## src/rtl/glitch_pkg.sv

```systemverilog
//------------------------------------------------------------------------------
// Module   : glitch_pkg
// Brief    : Shared state encoding and default widths for glitch_delay_timer.
// Revision : 1.0
//------------------------------------------------------------------------------
`default_nettype none

package glitch_pkg;

    localparam int c_width_default = 16;
    localparam int c_pw_default    = 8;

    typedef enum logic [2:0] {
        ST_IDLE  = 3'd0,
        ST_ARMED = 3'd1,
        ST_DELAY = 3'd2,
        ST_PULSE = 3'd3,
        ST_DONE  = 3'd4
    } state_t;

endpackage

`default_nettype wire

```

## src/rtl/sat_down_counter.sv

```systemverilog
//------------------------------------------------------------------------------
// Module   : sat_down_counter
// Brief    : Loadable down-counter that stops at zero instead of wrapping.
// Revision : 1.0
//------------------------------------------------------------------------------
`default_nettype none

module sat_down_counter #(
    parameter int W = 16
) (
    input  logic         clk,
    input  logic         rst_n,
    input  logic         load,
    input  logic [W-1:0] load_val,
    input  logic         en,
    output logic [W-1:0] count,
    output logic         zero
);

    logic [W-1:0] r_count;

    always_ff @(posedge clk or negedge rst_n) begin
        if (!rst_n) begin
            r_count <= '0;
        end else if (load) begin
            r_count <= load_val;
        end else if (en && (r_count != '0)) begin
            r_count <= r_count - W'(1);
        end
    end

    assign count = r_count;
    assign zero  = (r_count == '0);

endmodule

`default_nettype wire

```

## src/rtl/glitch_delay_timer.sv

```systemverilog
//------------------------------------------------------------------------------
// Module   : glitch_delay_timer
// Brief    : Trigger-to-glitch timer: arm, wait for trigger, count delay down,
//            emit one pulse, strobe done. GLITCH_REARM_EN: DONE returns to ARMED.
// Revision : 1.0
//------------------------------------------------------------------------------
`default_nettype none

module glitch_delay_timer
    import glitch_pkg::*;
#(
    parameter int WIDTH = c_width_default,
    parameter int PW    = c_pw_default
) (
    input  logic             clk,
    input  logic             rst_n,
    input  logic             arm,
    input  logic [WIDTH-1:0] delay_val,
    input  logic [PW-1:0]    pulse_len,
    input  logic             trigger,
    input  logic             abort,
    output logic             glitch_out,
    output logic             busy,
    output logic             done,
    output logic [WIDTH-1:0] count
);

    state_t           r_state;
    state_t           w_state_n;
    logic             r_glitch;
    logic             r_busy;
    logic             r_done;
    logic [WIDTH-1:0] r_dly_q;
    logic [PW-1:0]    r_plen_q;

    logic             w_glitch_n;
    logic             w_done_n;
    logic             w_busy_n;
    logic             w_latch;
    logic             w_dload;
    logic [WIDTH-1:0] w_dload_val;
    logic             w_den;
    logic             w_dzero;
    logic             w_pload;
    logic             w_pen;
    logic             w_pzero;
    logic [PW-1:0]    w_pcnt;

    sat_down_counter #(.W(WIDTH)) u_delay_cnt (
        .clk      (clk),
        .rst_n    (rst_n),
        .load     (w_dload),
        .load_val (w_dload_val),
        .en       (w_den),
        .count    (count),
        .zero     (w_dzero)
    );

    sat_down_counter #(.W(PW)) u_pulse_cnt (
        .clk      (clk),
        .rst_n    (rst_n),
        .load     (w_pload),
        .load_val (r_plen_q),
        .en       (w_pen),
        .count    (w_pcnt),
        .zero     (w_pzero)
    );

    // Only IDLE takes a fresh delay from the port; re-arming reuses the latched copy.
    assign w_dload_val = (r_state == ST_IDLE) ? delay_val : r_dly_q;

    always_comb begin
        w_state_n  = r_state;
        w_glitch_n = r_glitch;
        w_done_n   = 1'b0;
        w_latch    = 1'b0;
        w_dload    = 1'b0;
        w_den      = 1'b0;
        w_pload    = 1'b0;
        w_pen      = 1'b0;

        if (abort) begin
            w_state_n  = ST_IDLE;
            w_glitch_n = 1'b0;
        end else begin
            case (r_state)
                ST_IDLE: begin
                    if (arm) begin
                        w_state_n = ST_ARMED;
                        w_latch   = 1'b1;
                        w_dload   = 1'b1;
                    end
                end
                ST_ARMED: begin
                    if (trigger) begin
                        w_state_n = ST_DELAY;
                    end
                end
                ST_DELAY: begin
                    if (!w_dzero) begin
                        w_den = 1'b1;
                    end else if (r_plen_q != '0) begin
                        w_state_n  = ST_PULSE;
                        w_glitch_n = 1'b1;
                        w_pload    = 1'b1;
                    end else begin
                        w_state_n = ST_DONE;
                        w_done_n  = 1'b1;
                    end
                end
                ST_PULSE: begin
                    // The zero term is a safety net; pcnt normally ends at 1.
                    if ((w_pcnt == PW'(1)) || w_pzero) begin
                        w_state_n  = ST_DONE;
                        w_glitch_n = 1'b0;
                        w_done_n   = 1'b1;
                    end else begin
                        w_pen = 1'b1;
                    end
                end
                ST_DONE: begin
`ifdef GLITCH_REARM_EN
                    w_state_n = ST_ARMED;
                    w_dload   = 1'b1;
`else
                    w_state_n = ST_IDLE;
`endif
                end
                default: begin
                    w_state_n  = ST_IDLE;
                    w_glitch_n = 1'b0;
                end
            endcase
        end

        w_busy_n = (w_state_n != ST_IDLE);
    end

    always_ff @(posedge clk or negedge rst_n) begin
        if (!rst_n) begin
            r_state  <= ST_IDLE;
            r_glitch <= 1'b0;
            r_busy   <= 1'b0;
            r_done   <= 1'b0;
            r_dly_q  <= '0;
            r_plen_q <= '0;
        end else begin
            r_state  <= w_state_n;
            r_glitch <= w_glitch_n;
            r_busy   <= w_busy_n;
            r_done   <= w_done_n;
            if (w_latch) begin
                r_dly_q  <= delay_val;
                r_plen_q <= pulse_len;
            end
        end
    end

    assign glitch_out = r_glitch;
    assign busy       = r_busy;
    assign done       = r_done;

endmodule

`default_nettype wire

```

## config.mk

```make
export PLATFORM = asap7
export DESIGN_NAME = glitch_delay_timer
export DESIGN_NICKNAME = d
export VERILOG_FILES = /design/src/rtl/glitch_pkg.sv /design/src/rtl/sat_down_counter.sv /design/src/rtl/glitch_delay_timer.sv
export SDC_FILE = /design/constraint.sdc
export NUM_CORES = 1
export LEC_CHECK = 0
export BUFFER_PORTS_ARGS = -buffer_cell BUFx4_ASAP7_75t_R
export CAP_MARGIN = 15
export CORE_MARGIN = 1.5
export CORE_UTILIZATION = 56
export CORNER = BC
export CTS_CLUSTER_DIAMETER = 15
export DETAILED_ROUTE_END_ITERATION = 6
export MAX_ROUTING_LAYER = M5
export PLACE_DENSITY = 0.84
export SLEW_MARGIN = 0
export SYNTH_ARGS = -nofsm -noshare
export SYNTH_HDL_FRONTEND = slang
export SYNTH_SLANG_ARGS = --single-unit
export TNS_END_PERCENT = 1
```

## constraint.sdc

```tcl
# times in ps, capacitances in fF
create_clock -name clk -period 260 [get_ports clk]
set_input_delay 26 -clock clk [delete_from_list [all_inputs] [get_ports clk]]
set_output_delay 26 -clock clk [all_outputs]
set_load 0.5 [all_outputs]
```

==> results of run 1 <==
cell type report:
cell class                 count  area share
multi-input combinational    161       0.412
tie                           37      0.0379
clock buffer                   8      0.0222
timing repair buffer          51       0.121
tap                           56      0.0382
inverter                      38      0.0399
sequential                    37       0.328
critical path, stage by stage (launching register included):
cell and delay, ps:
DFFASRHQNx1 60, AND4x2 39, AND3x1 23, AND5x2 43, AO32x1 25, AO21x2 12
worst paths after layout:
| check | to | cells after the start | slack [ps] | start |
|---|---|---|---|---|
| worst min register to register | glitch_out$_DFFE_PN0P_ | 1 | 40 | glitch_out$_DFFE_PN0P_ |
| worst max register to register | u_pulse_cnt.count[6]$_DFFE_PN0P_ | 5 | 41 | u_delay_cnt.count[11]$_DFFE_PN0P_ |
| worst min-delay path | u_delay_cnt.count[13]$_DFFE_PN0P_ | 3 | 3 | delay_val[13] |
| min in group asynchronous | u_delay_cnt.count[8]$_DFFE_PN0P_ | 2 | 3 | rst_n |
| worst max-delay path | u_pulse_cnt.count[6]$_DFFE_PN0P_ | 5 | 41 | u_delay_cnt.count[11]$_DFFE_PN0P_ |
| max in group asynchronous | r_state[0]$_DFF_PN0_ | 2 | 233 | rst_n |
metal layers:
metal / up-vias / global-route usage
M1: 984 / -
M2: 1370 / 0.167
M3: 199 / 0.141
M4: 34 / 0.0269
M5: 0 / 0.0271
M6: 0 / -
M7: - / -
cell families (layout without fill, tap and decap cells):
group | after synthesis | count (layout) | share of synthesized area
AOI/OAI and AO/OA | 58 | 58 | 0.183
xor gates and xnor gates | 11 | 11 | 0.0525
buffers and inverters | 47 | 97 | 0.0721
DFF | 37 | 37 | 0.411
other | 1 | 37 | 0.00128
and+or+nand+nor | 92 | 92 | 0.280
synth_stat cells, drive strengths merged:
| master | count | area share |
|---|---|---|
| AND2 | 12 | 0.031 |
| OA211 | 4 | 0.014 |
| AO21 | 27 | 0.070 |
| XNOR2 | 11 | 0.052 |
| BUF | 9 | 0.022 |
| AO32 | 5 | 0.017 |
| AO22 | 3 | 0.012 |
| NOR3 | 1 | 0.0047 |
| NAND2 | 10 | 0.026 |
| AND3 | 17 | 0.044 |
| NAND3 | 3 | 0.014 |
| INV | 38 | 0.050 |
| TIEHI | 1 | 0.0013 |
| AND5 | 6 | 0.041 |
| OR4 | 6 | 0.018 |
| AOI21 | 4 | 0.014 |
| OR3 | 9 | 0.023 |
| OAI21 | 1 | 0.0034 |
| AOI221 | 1 | 0.0060 |
| NOR2 | 13 | 0.035 |
| AND4 | 12 | 0.036 |
| AOI211 | 4 | 0.020 |
| OA21 | 9 | 0.027 |
| OR2 | 3 | 0.0077 |
| DFFASRHQN | 37 | 0.41 |
sequential cells by signal, indices dropped and copies added, names as in the netlist:
name,count
busy,1
done,1
glitch_out,1
r_plen_q,8
r_state,2
u_delay_cnt.count,16
u_pulse_cnt.count,8
metrics by stage:
| stage | util | area [µm²] | power, mW |
|---|---|---|---|
| after CTS | 0.726 | 42.7 | 0.670 |
| final | 0.727 | 42.7 | 0.669 |
| after global placement | 0.708 | 41.6 | 0.514 |
| after detailed placement | 0.708 | 41.6 | 0.516 |
| after floorplan | - | 35.7 | 0.436 |
| after global routing | 0.727 | 42.7 | 0.691 |
power by group:
part / total, mW / internal [mW] / switching [mW]
clock network: 0.157 / 0.0863 / 0.0709
logic: 0.221 / 0.131 / 0.0897
registers: 0.291 / 0.235 / 0.0553
==> flow_metrics.env, run 1 <==
export IMPL_path_class="reg2reg"
export IMPL_final_setup_tns_ps=0
export IMPL_cp_max_fo=12
export IMPL_viasPerCell=6.67
export IMPL_cts_tree="built"
export IMPL_ys_seq_area_frac=0.411
export IMPL_cts_buffers=5
export IMPL_ys_types=36
export IMPL_worst_slack_ps=41.1
export IMPL_fin_cells=388
export IMPL_worst_slew_pin_slew_ps=73.7
export IMPL_grt_overflow=0
export IMPL_mostFrequentLayoutCells="BUFx4, DFFASRHQNx1, TIEHIx1"
export IMPL_avgSynthCellArea_um2=0.139
export IMPL_holdBufCountCts=1
export IMPL_io_pins=48
export IMPL_routed_wl_um=681
export IMPL_clkTransAtPathRegs_ps=25
export IMPL_final_nets=360
export IMPL_max_cap_violations=0
export IMPL_grt_pass1_vias=2367
export IMPL_min_period_ps=219
export IMPL_hold_ws_ps=2.83
export IMPL_rsz0062_at_grt="no"
export IMPL_netlist_area_um2=34.2
export IMPL_area_growth_pct=25.1
export IMPL_core_um2=58.8
export IMPL_rows=28
export IMPL_mostFrequentLayoutCell="BUFx4"
export IMPL_drtIter0Drc=70
export IMPL_die_h_um=10.8
export IMPL_clkSinkCount=37
export IMPL_vdd_ir_drop_max_uv=4180
export IMPL_min_period_over_period=0.842
export IMPL_p_leak_nw=22.4
export IMPL_power_density_nw_per_um2=15700
export IMPL_cp_start_kind="flip-flop"
export IMPL_drv_slew=0
export IMPL_grt_pass1_wl_um=1090
export IMPL_dr_wl_m4_um=76
export IMPL_routed_via_count=2587
export IMPL_clockBufferDepth=2
export IMPL_gp_congestion=0.631
export IMPL_slew_headroom=0.770
export IMPL_skew_ps=3.38
export IMPL_cts_resized=0
export IMPL_end_kind="flip-flop"
export IMPL_worstPathArrival_ps=245
export IMPL_drtPass1Iterations=4
export IMPL_nFillCells=324
export IMPL_multi_input_area_um2=17.6
export IMPL_hp_class="in2reg"
export IMPL_clk_latency_ps=39
export IMPL_cts_root_buffer="BUFx2"
export IMPL_routed_top_layer="M5"
export IMPL_htreeDepth=2
export IMPL_wl_m3_um=320
export IMPL_status="completed"
export IMPL_ys_seq_elements=37
export IMPL_wl_m2_um=251
export IMPL_cts_setup_buffers=0
export IMPL_grt_max_degree=38
export IMPL_worstPathRequired_ps=287
export IMPL_port_buffers=47
export IMPL_die_w_um=10.8
export IMPL_yosysWarnings=1
export IMPL_hold_viol_final=0
export IMPL_antenna_cells=0
export IMPL_finalSetupViolCount=0
export IMPL_final_seq_area_um2=14.0
export IMPL_syn_instance_count=246
export IMPL_drive_gt1_frac=0.328
export IMPL_start_util=0.581
export IMPL_pre_cts_ws_ps=48.2
export IMPL_track_usage=0.0963
export IMPL_placed_cells=378
export IMPL_drc=0
export IMPL_dp_hpwl_um=518
export IMPL_dieArea_um2=117
export IMPL_wl_per_cell_um=1.76
export IMPL_postRouteAntennaNets=0
export IMPL_max_freq_ghz=4.57
Note: power is estimated with default switching activity, not from simulation.
==> run 2, diff against run 1 <==
==> constraint.sdc (replaced) <==
# times in ps, capacitances in fF
create_clock -name clk -period 220 [get_ports clk]
set_input_delay 22 -clock clk [delete_from_list [all_inputs] [get_ports clk]]
set_output_delay 22 -clock clk [all_outputs]
set_load 0.5 [all_outputs]
==> run 2 against run 1 <==
Via count up 3.8%. Count of clock-buffer cells in the layout unchanged. Design area up 3.4%. Register-to-register slack worse by 30 ps. Critical endpoint is now u_delay_cnt.count[5]$_DFFE_PN0P_.
==> flow_metrics.env, run 2 (same netlist as run 1, synthesis figures left out) <==
export IMPL_whs_path_depth=3
export IMPL_htreeDepth=2
export IMPL_drv_slew=0
export IMPL_max_freq_ghz=4.80
export IMPL_clkTransAtPathRegs_ps=25
export IMPL_dp_hpwl_um=543
export IMPL_clkSinkCount=37
export IMPL_final_nets=378
export IMPL_hp_class="in2reg"
export IMPL_grt_overflow=0
export IMPL_grt_pass1_vias=2517
export IMPL_final_setup_tns_ps=0
export IMPL_p_total_mw=0.819
export IMPL_clk_latency_ps=39
export IMPL_drc=0
export IMPL_drive_gt1_frac=0.363
export IMPL_viasPerCell=6.61
export IMPL_slew_headroom=0.764
export IMPL_routed_wl_um=714
export IMPL_drtIter0Drc=86
export IMPL_worstPathRequired_ps=246
export IMPL_end_kind="flip-flop"
export IMPL_grt_max_degree=38
export IMPL_final_area_um2=44.2
export IMPL_worst_slew_pin_slew_ps=75.6
export IMPL_grt_pass1_wl_um=1170
export IMPL_min_period_over_period=0.947
export IMPL_dieArea_um2=117
export IMPL_wl_per_cell_um=1.76
export IMPL_die_w_um=10.8
export IMPL_hold_viol_final=0
export IMPL_worstPathArrival_ps=235
export IMPL_cp_start_kind="flip-flop"
export IMPL_final_seq_area_um2=14.0
export IMPL_skew_ps=3.39
export IMPL_cts_tree="built"
export IMPL_finalSetupViolCount=0
export IMPL_start_util=0.581
export IMPL_min_period_ps=208
export IMPL_reg2reg_depth=5
export IMPL_post_route_util=0.752
export IMPL_max_cap_violations=0
export IMPL_drtPass1Iterations=4
export IMPL_postRouteAntennaNets=0
export IMPL_nFillCells=297
export IMPL_cts_root_buffer="BUFx2"
export IMPL_power_density_nw_per_um2=18500
export IMPL_rows=28
export IMPL_core_um2=58.8
export IMPL_mostFrequentLayoutCells="BUFx4, DFFASRHQNx1, TIEHIx1"
export IMPL_routed_via_count=2685
export IMPL_track_usage=0.103
export IMPL_mostFrequentLayoutCell="BUFx4"
export IMPL_cp_max_fo=10
export IMPL_vdd_ir_drop_max_uv=4870
export IMPL_cts_buffers=5
export IMPL_p_leak_nw=23.5
export IMPL_gp_congestion=0.604
export IMPL_postPlaceCellArea_um2=42.5
export IMPL_io_pins=48
export IMPL_area_growth_pct=29.4
export IMPL_rsz0062_at_grt="no"
export IMPL_multi_input_area_um2=17.6
export IMPL_port_buffers=47
export IMPL_status="completed"
export IMPL_largest_register_ffs=16
export IMPL_path_class="reg2reg"
export IMPL_antenna_cells=0
export IMPL_clockBufferDepth=2
export IMPL_die_h_um=10.8
==> run 2: cell types whose count changed in the layout (fill, tap and decap cells not counted), sizes merged <==
cell | before | now
BUF | 59 | 77
==> run 2: timing repair <==
item                                   CTS  global route
hold buffers                             9             1
setup buffers                            0             0
endpoints found under the hold margin   45             1
gates resized for setup                  0             0
==> run 2: power by group <==
| part | leakage, nW | switching (mW) | total [mW] | internal (mW) |
|---|---|---|---|---|
| Combinational | 18.5 | 0.127 | 0.302 | 0.175 |
| Sequential | 4.25 | 0.0512 | 0.329 | 0.278 |
| Clock | 0.750 | 0.0857 | 0.188 | 0.102 |
==> run 2: routing by layer <==
metal / part of all wire / vias to the layer above / GRT usage / routed length (µm)
M4: 0.11 / 30 / 0.0259 / 75
M1: - / 1019 / - / -
M2: 0.36 / 1452 / 0.173 / 255
M5: 0.045 / 0 / 0.0249 / 32
M7: 0 / - / - / 0
M6: 0 / 0 / - / 0
M3: 0.49 / 184 / 0.161 / 351
==> run 2: final cells by class <==
type                            count  area share
Clock buffer                        8      0.0214
Inverter                           38      0.0386
Multi-Input combinational cell    161       0.399
Sequential cell                    37       0.317
Tap cell                           56      0.0370
Tie cell                           37      0.0366
Timing Repair Buffer               69       0.150
==> run 2: worst max-delay path: stages (launching register included) <==
cell	delay (ps)
DFFASRHQNx1	62
INVx3	10
OR4x1	50
OR3x2	36
OA211x2	28
NOR2x1	8
==> run 2: worst paths after layout <==
check | slack (ps) | end | startpoint
setup / recovery | 12 | u_delay_cnt.count[5]$_DFFE_PN0P_ | done$_DFF_PN0_
hold / removal | 9 | u_delay_cnt.count[4]$_DFFE_PN0P_ | delay_val[4]
setup reg to reg | 12 | u_delay_cnt.count[5]$_DFFE_PN0P_ | done$_DFF_PN0_
hold reg to reg | 41 | glitch_out$_DFFE_PN0P_ | glitch_out$_DFFE_PN0P_
max in group asynchronous | 184 | u_pulse_cnt.count[3]$_DFFE_PN0P_ | rst_n
min in group asynchronous | 11 | u_delay_cnt.count[8]$_DFFE_PN0P_ | rst_n
==> run 2: through the flow <==
stage	hold slack, ps	instances	setup WS, ps
3_3_place_gp	35.7	388	20.0
3_5_place_dp	35.7	388	17.3
6_report	8.67	406	11.6
4_1_cts	2.81	405	13.5
5_1_grt	7.58	406	6.94
2_1_floorplan	5.10	282	16.9
==> run 3, diff against run 2 <==
--- a/config.mk
+++ b/config.mk
@@ -8,12 +8,12 @@
 export BUFFER_PORTS_ARGS = -buffer_cell BUFx4_ASAP7_75t_R
 export CAP_MARGIN = 15
 export CORE_MARGIN = 1.5
-export CORE_UTILIZATION = 56
+export CORE_UTILIZATION = 31
 export CORNER = BC
 export CTS_CLUSTER_DIAMETER = 15
 export DETAILED_ROUTE_END_ITERATION = 6
 export MAX_ROUTING_LAYER = M5
-export PLACE_DENSITY = 0.84
+export PLACE_DENSITY = 0.54
 export SLEW_MARGIN = 0
 export SYNTH_ARGS = -nofsm -noshare
 export SYNTH_HDL_FRONTEND = slang
==> run 3 against run 2 <==
Routed wire length grew 6.0%. Largest power group unchanged. Clock skew increased by 0.56 ps. Global-route usage down 3.5 points. Register-to-register slack better by 2 ps. Setup slack better by 1.6 ps. Total power is 0.68% lower. Count of clock-buffer cells in the layout decreased by 1. Sequential share of layout area is 0.39 points lower. First-iteration DRC count shrank 23%. Die area grew 56%. Design area increased by 1.3%. Critical path type unchanged.
==> flow_metrics.env, run 3 (same netlist as run 1, synthesis figures left out) <==
export IMPL_nFillCells=581
export IMPL_mostFrequentLayoutCells="BUFx4, DFFASRHQNx1, TIEHIx1"
export IMPL_finalSetupViolCount=0
export IMPL_cp_top_family="simple AND/OR/NAND/NOR gates"
export IMPL_grt_max_degree=38
export IMPL_dp_hpwl_um=570
export IMPL_cp_slowest_cell="OR4x1"
export IMPL_clkSinkCount=37
export IMPL_rsz0062_at_grt="no"
export IMPL_switching_share=0.328
export IMPL_cp_max_fo=10
export IMPL_worstPathRequired_ps=247
export IMPL_largest_register_ffs=16
export IMPL_mostFrequentLayoutCell="BUFx4"
export IMPL_clockBufferDepth=2
export IMPL_pre_cts_ws_ps=17.0
export IMPL_htreeDepth=2
export IMPL_placed_cells=408
export IMPL_clkTransAtPathRegs_ps=27
export IMPL_vdd_ir_drop_max_uv=4310
export IMPL_pwr_share_comb=0.366
export IMPL_min_period_ps=207
export IMPL_status="completed"
export IMPL_power_density_nw_per_um2=18200
export IMPL_die_w_um=13.5
export IMPL_p_leak_nw=23.6
export IMPL_start_util=0.318
export IMPL_post_route_util=0.416
export IMPL_slowest_delay_ps=54
export IMPL_final_nets=378
export IMPL_postRouteAntennaNets=0
export IMPL_fin_cells=426
export IMPL_hold_viol_final=0
export IMPL_drtPass1Iterations=3
export IMPL_clkPwrFrac=0.230
export IMPL_min_period_over_period=0.940
export IMPL_routed_via_count=2602
export IMPL_path_buf_inv=1
export IMPL_track_usage=0.0677
export IMPL_cts_tree="built"
export IMPL_grt_overflow=0
export IMPL_max_cap_violations=0
export IMPL_io_pins=48
export IMPL_rows=38
export IMPL_viasPerCell=6.11
export IMPL_worst_slack_ps=13.2
export IMPL_wl_per_cell_um=1.78
export IMPL_max_freq_ghz=4.83
export IMPL_skew_ps=3.94
export IMPL_dieArea_um2=182
export IMPL_port_buffers=47
export IMPL_p_total_mw=0.813
export IMPL_core_um2=107
export IMPL_worst_slew_pin_slew_ps=76.5
export IMPL_clk_latency_ps=41
export IMPL_path_cells="INVx2, OR4x1, OR3x2, OA211x2, NOR2x1"
export IMPL_die_h_um=13.5
export IMPL_end_kind="flip-flop"
export IMPL_slew_headroom=0.761
export IMPL_drc=0
export IMPL_area_growth_pct=31.0
export IMPL_hp_class="in2reg"
export IMPL_final_setup_tns_ps=0
export IMPL_routed_wl_um=757
export IMPL_p_seq_frac=0.404
export IMPL_cp_start_kind="flip-flop"
export IMPL_drive_gt1_frac=0.363
export IMPL_cts_resized=0
export IMPL_worstPathArrival_ps=234
export IMPL_power_switching_mw=0.267
export IMPL_drtIter0Drc=66
export IMPL_drv_slew=0
export IMPL_grt_pass1_vias=2500
export IMPL_antenna_cells=0
export IMPL_cts_root_buffer="BUFx2"
export IMPL_grt_pass1_wl_um=1200
export IMPL_internal_power_mw=0.547
export IMPL_cts_buffers=5
export IMPL_path_class="reg2reg"
export IMPL_gp_congestion=0.554
export IMPL_reg2reg_slack_ps=13
==> run 3: changes by cell type in the layout (fill, tap and decap cells not counted) <==
cell,delta
BUFx12,+1
BUFx8,-2
INVx4,+1
==> run 3: layout make-up <==
type                    count  area [µm²]  share of cell area
well taps                  76        2.22              0.0495
repair buffers             69        6.63               0.148
flip-flops and latches     37        14.0               0.313
inverters                  38        1.71              0.0381
clock inverters             1      0.0875             0.00196
tie cells                  37        1.62              0.0362
multi-input cells         161        17.6               0.394
clock buffers               7       0.831              0.0186
==> run 3: stage by stage <==
| stage | cell area [µm²] | hold WS, ps |
|---|---|---|
| floorplan | 35.7 | 5.10 |
| global placement | 43.1 | 37.2 |
| detailed placement | 43.1 | 37.3 |
| CTS | 44.7 | 2.18 |
| global route | 44.7 | 3.32 |
| finish | 44.7 | 6.74 |
==> run 3: power by group through the flow <==
stage | Sequential [mW] | Combinational, mW | Clock [mW]
2_1_floorplan | 0.340 | 0.176 | 0
6_report | 0.328 | 0.298 | 0.187
5_1_grt | 0.333 | 0.314 | 0.198
3_3_place_gp | 0.335 | 0.296 | 0
3_5_place_dp | 0.335 | 0.296 | 0
4_1_cts | 0.329 | 0.300 | 0.190
==> run 3: what timing repair did <==
item / 4_1_cts / 5_1_grt
endpoints found under the setup margin: 0 / 0
endpoints found under the hold margin: 45 / 1
setup buffers: 0 / 0
hold buffers: 9 / 1
==> run 3: final timing paths <==
check | end | cells after the start | startpoint
max in group asynchronous | r_plen_q[7]$_DFFE_PN0P_ | 3 | rst_n
hold / removal | u_delay_cnt.count[4]$_DFFE_PN0P_ | 3 | delay_val[4]
setup reg to reg | u_delay_cnt.count[5]$_DFFE_PN0P_ | 5 | r_state[0]$_DFF_PN0_
min in group asynchronous | u_delay_cnt.count[4]$_DFFE_PN0P_ | 3 | rst_n
hold reg to reg | glitch_out$_DFFE_PN0P_ | 1 | glitch_out$_DFFE_PN0P_
setup / recovery | u_delay_cnt.count[5]$_DFFE_PN0P_ | 5 | r_state[0]$_DFF_PN0_
==> run 3: worst min-delay path: stages <==
cell and delay [ps]:
BUFx4 16, AND4x1 11, AO21x1 12
==> run 3: per-layer routing <==
layer | vias up | wire (µm) | global-route usage | share of wire
M7 | - | 0 | - | 0
M3 | 106 | 359 | 0.100 | 0.47
M5 | 0 | 38 | 0.0211 | 0.050
M6 | 0 | 0 | - | 0
M1 | 1020 | - | - | -
M2 | 1441 | 315 | 0.118 | 0.42
M4 | 35 | 43 | 0.0157 | 0.057
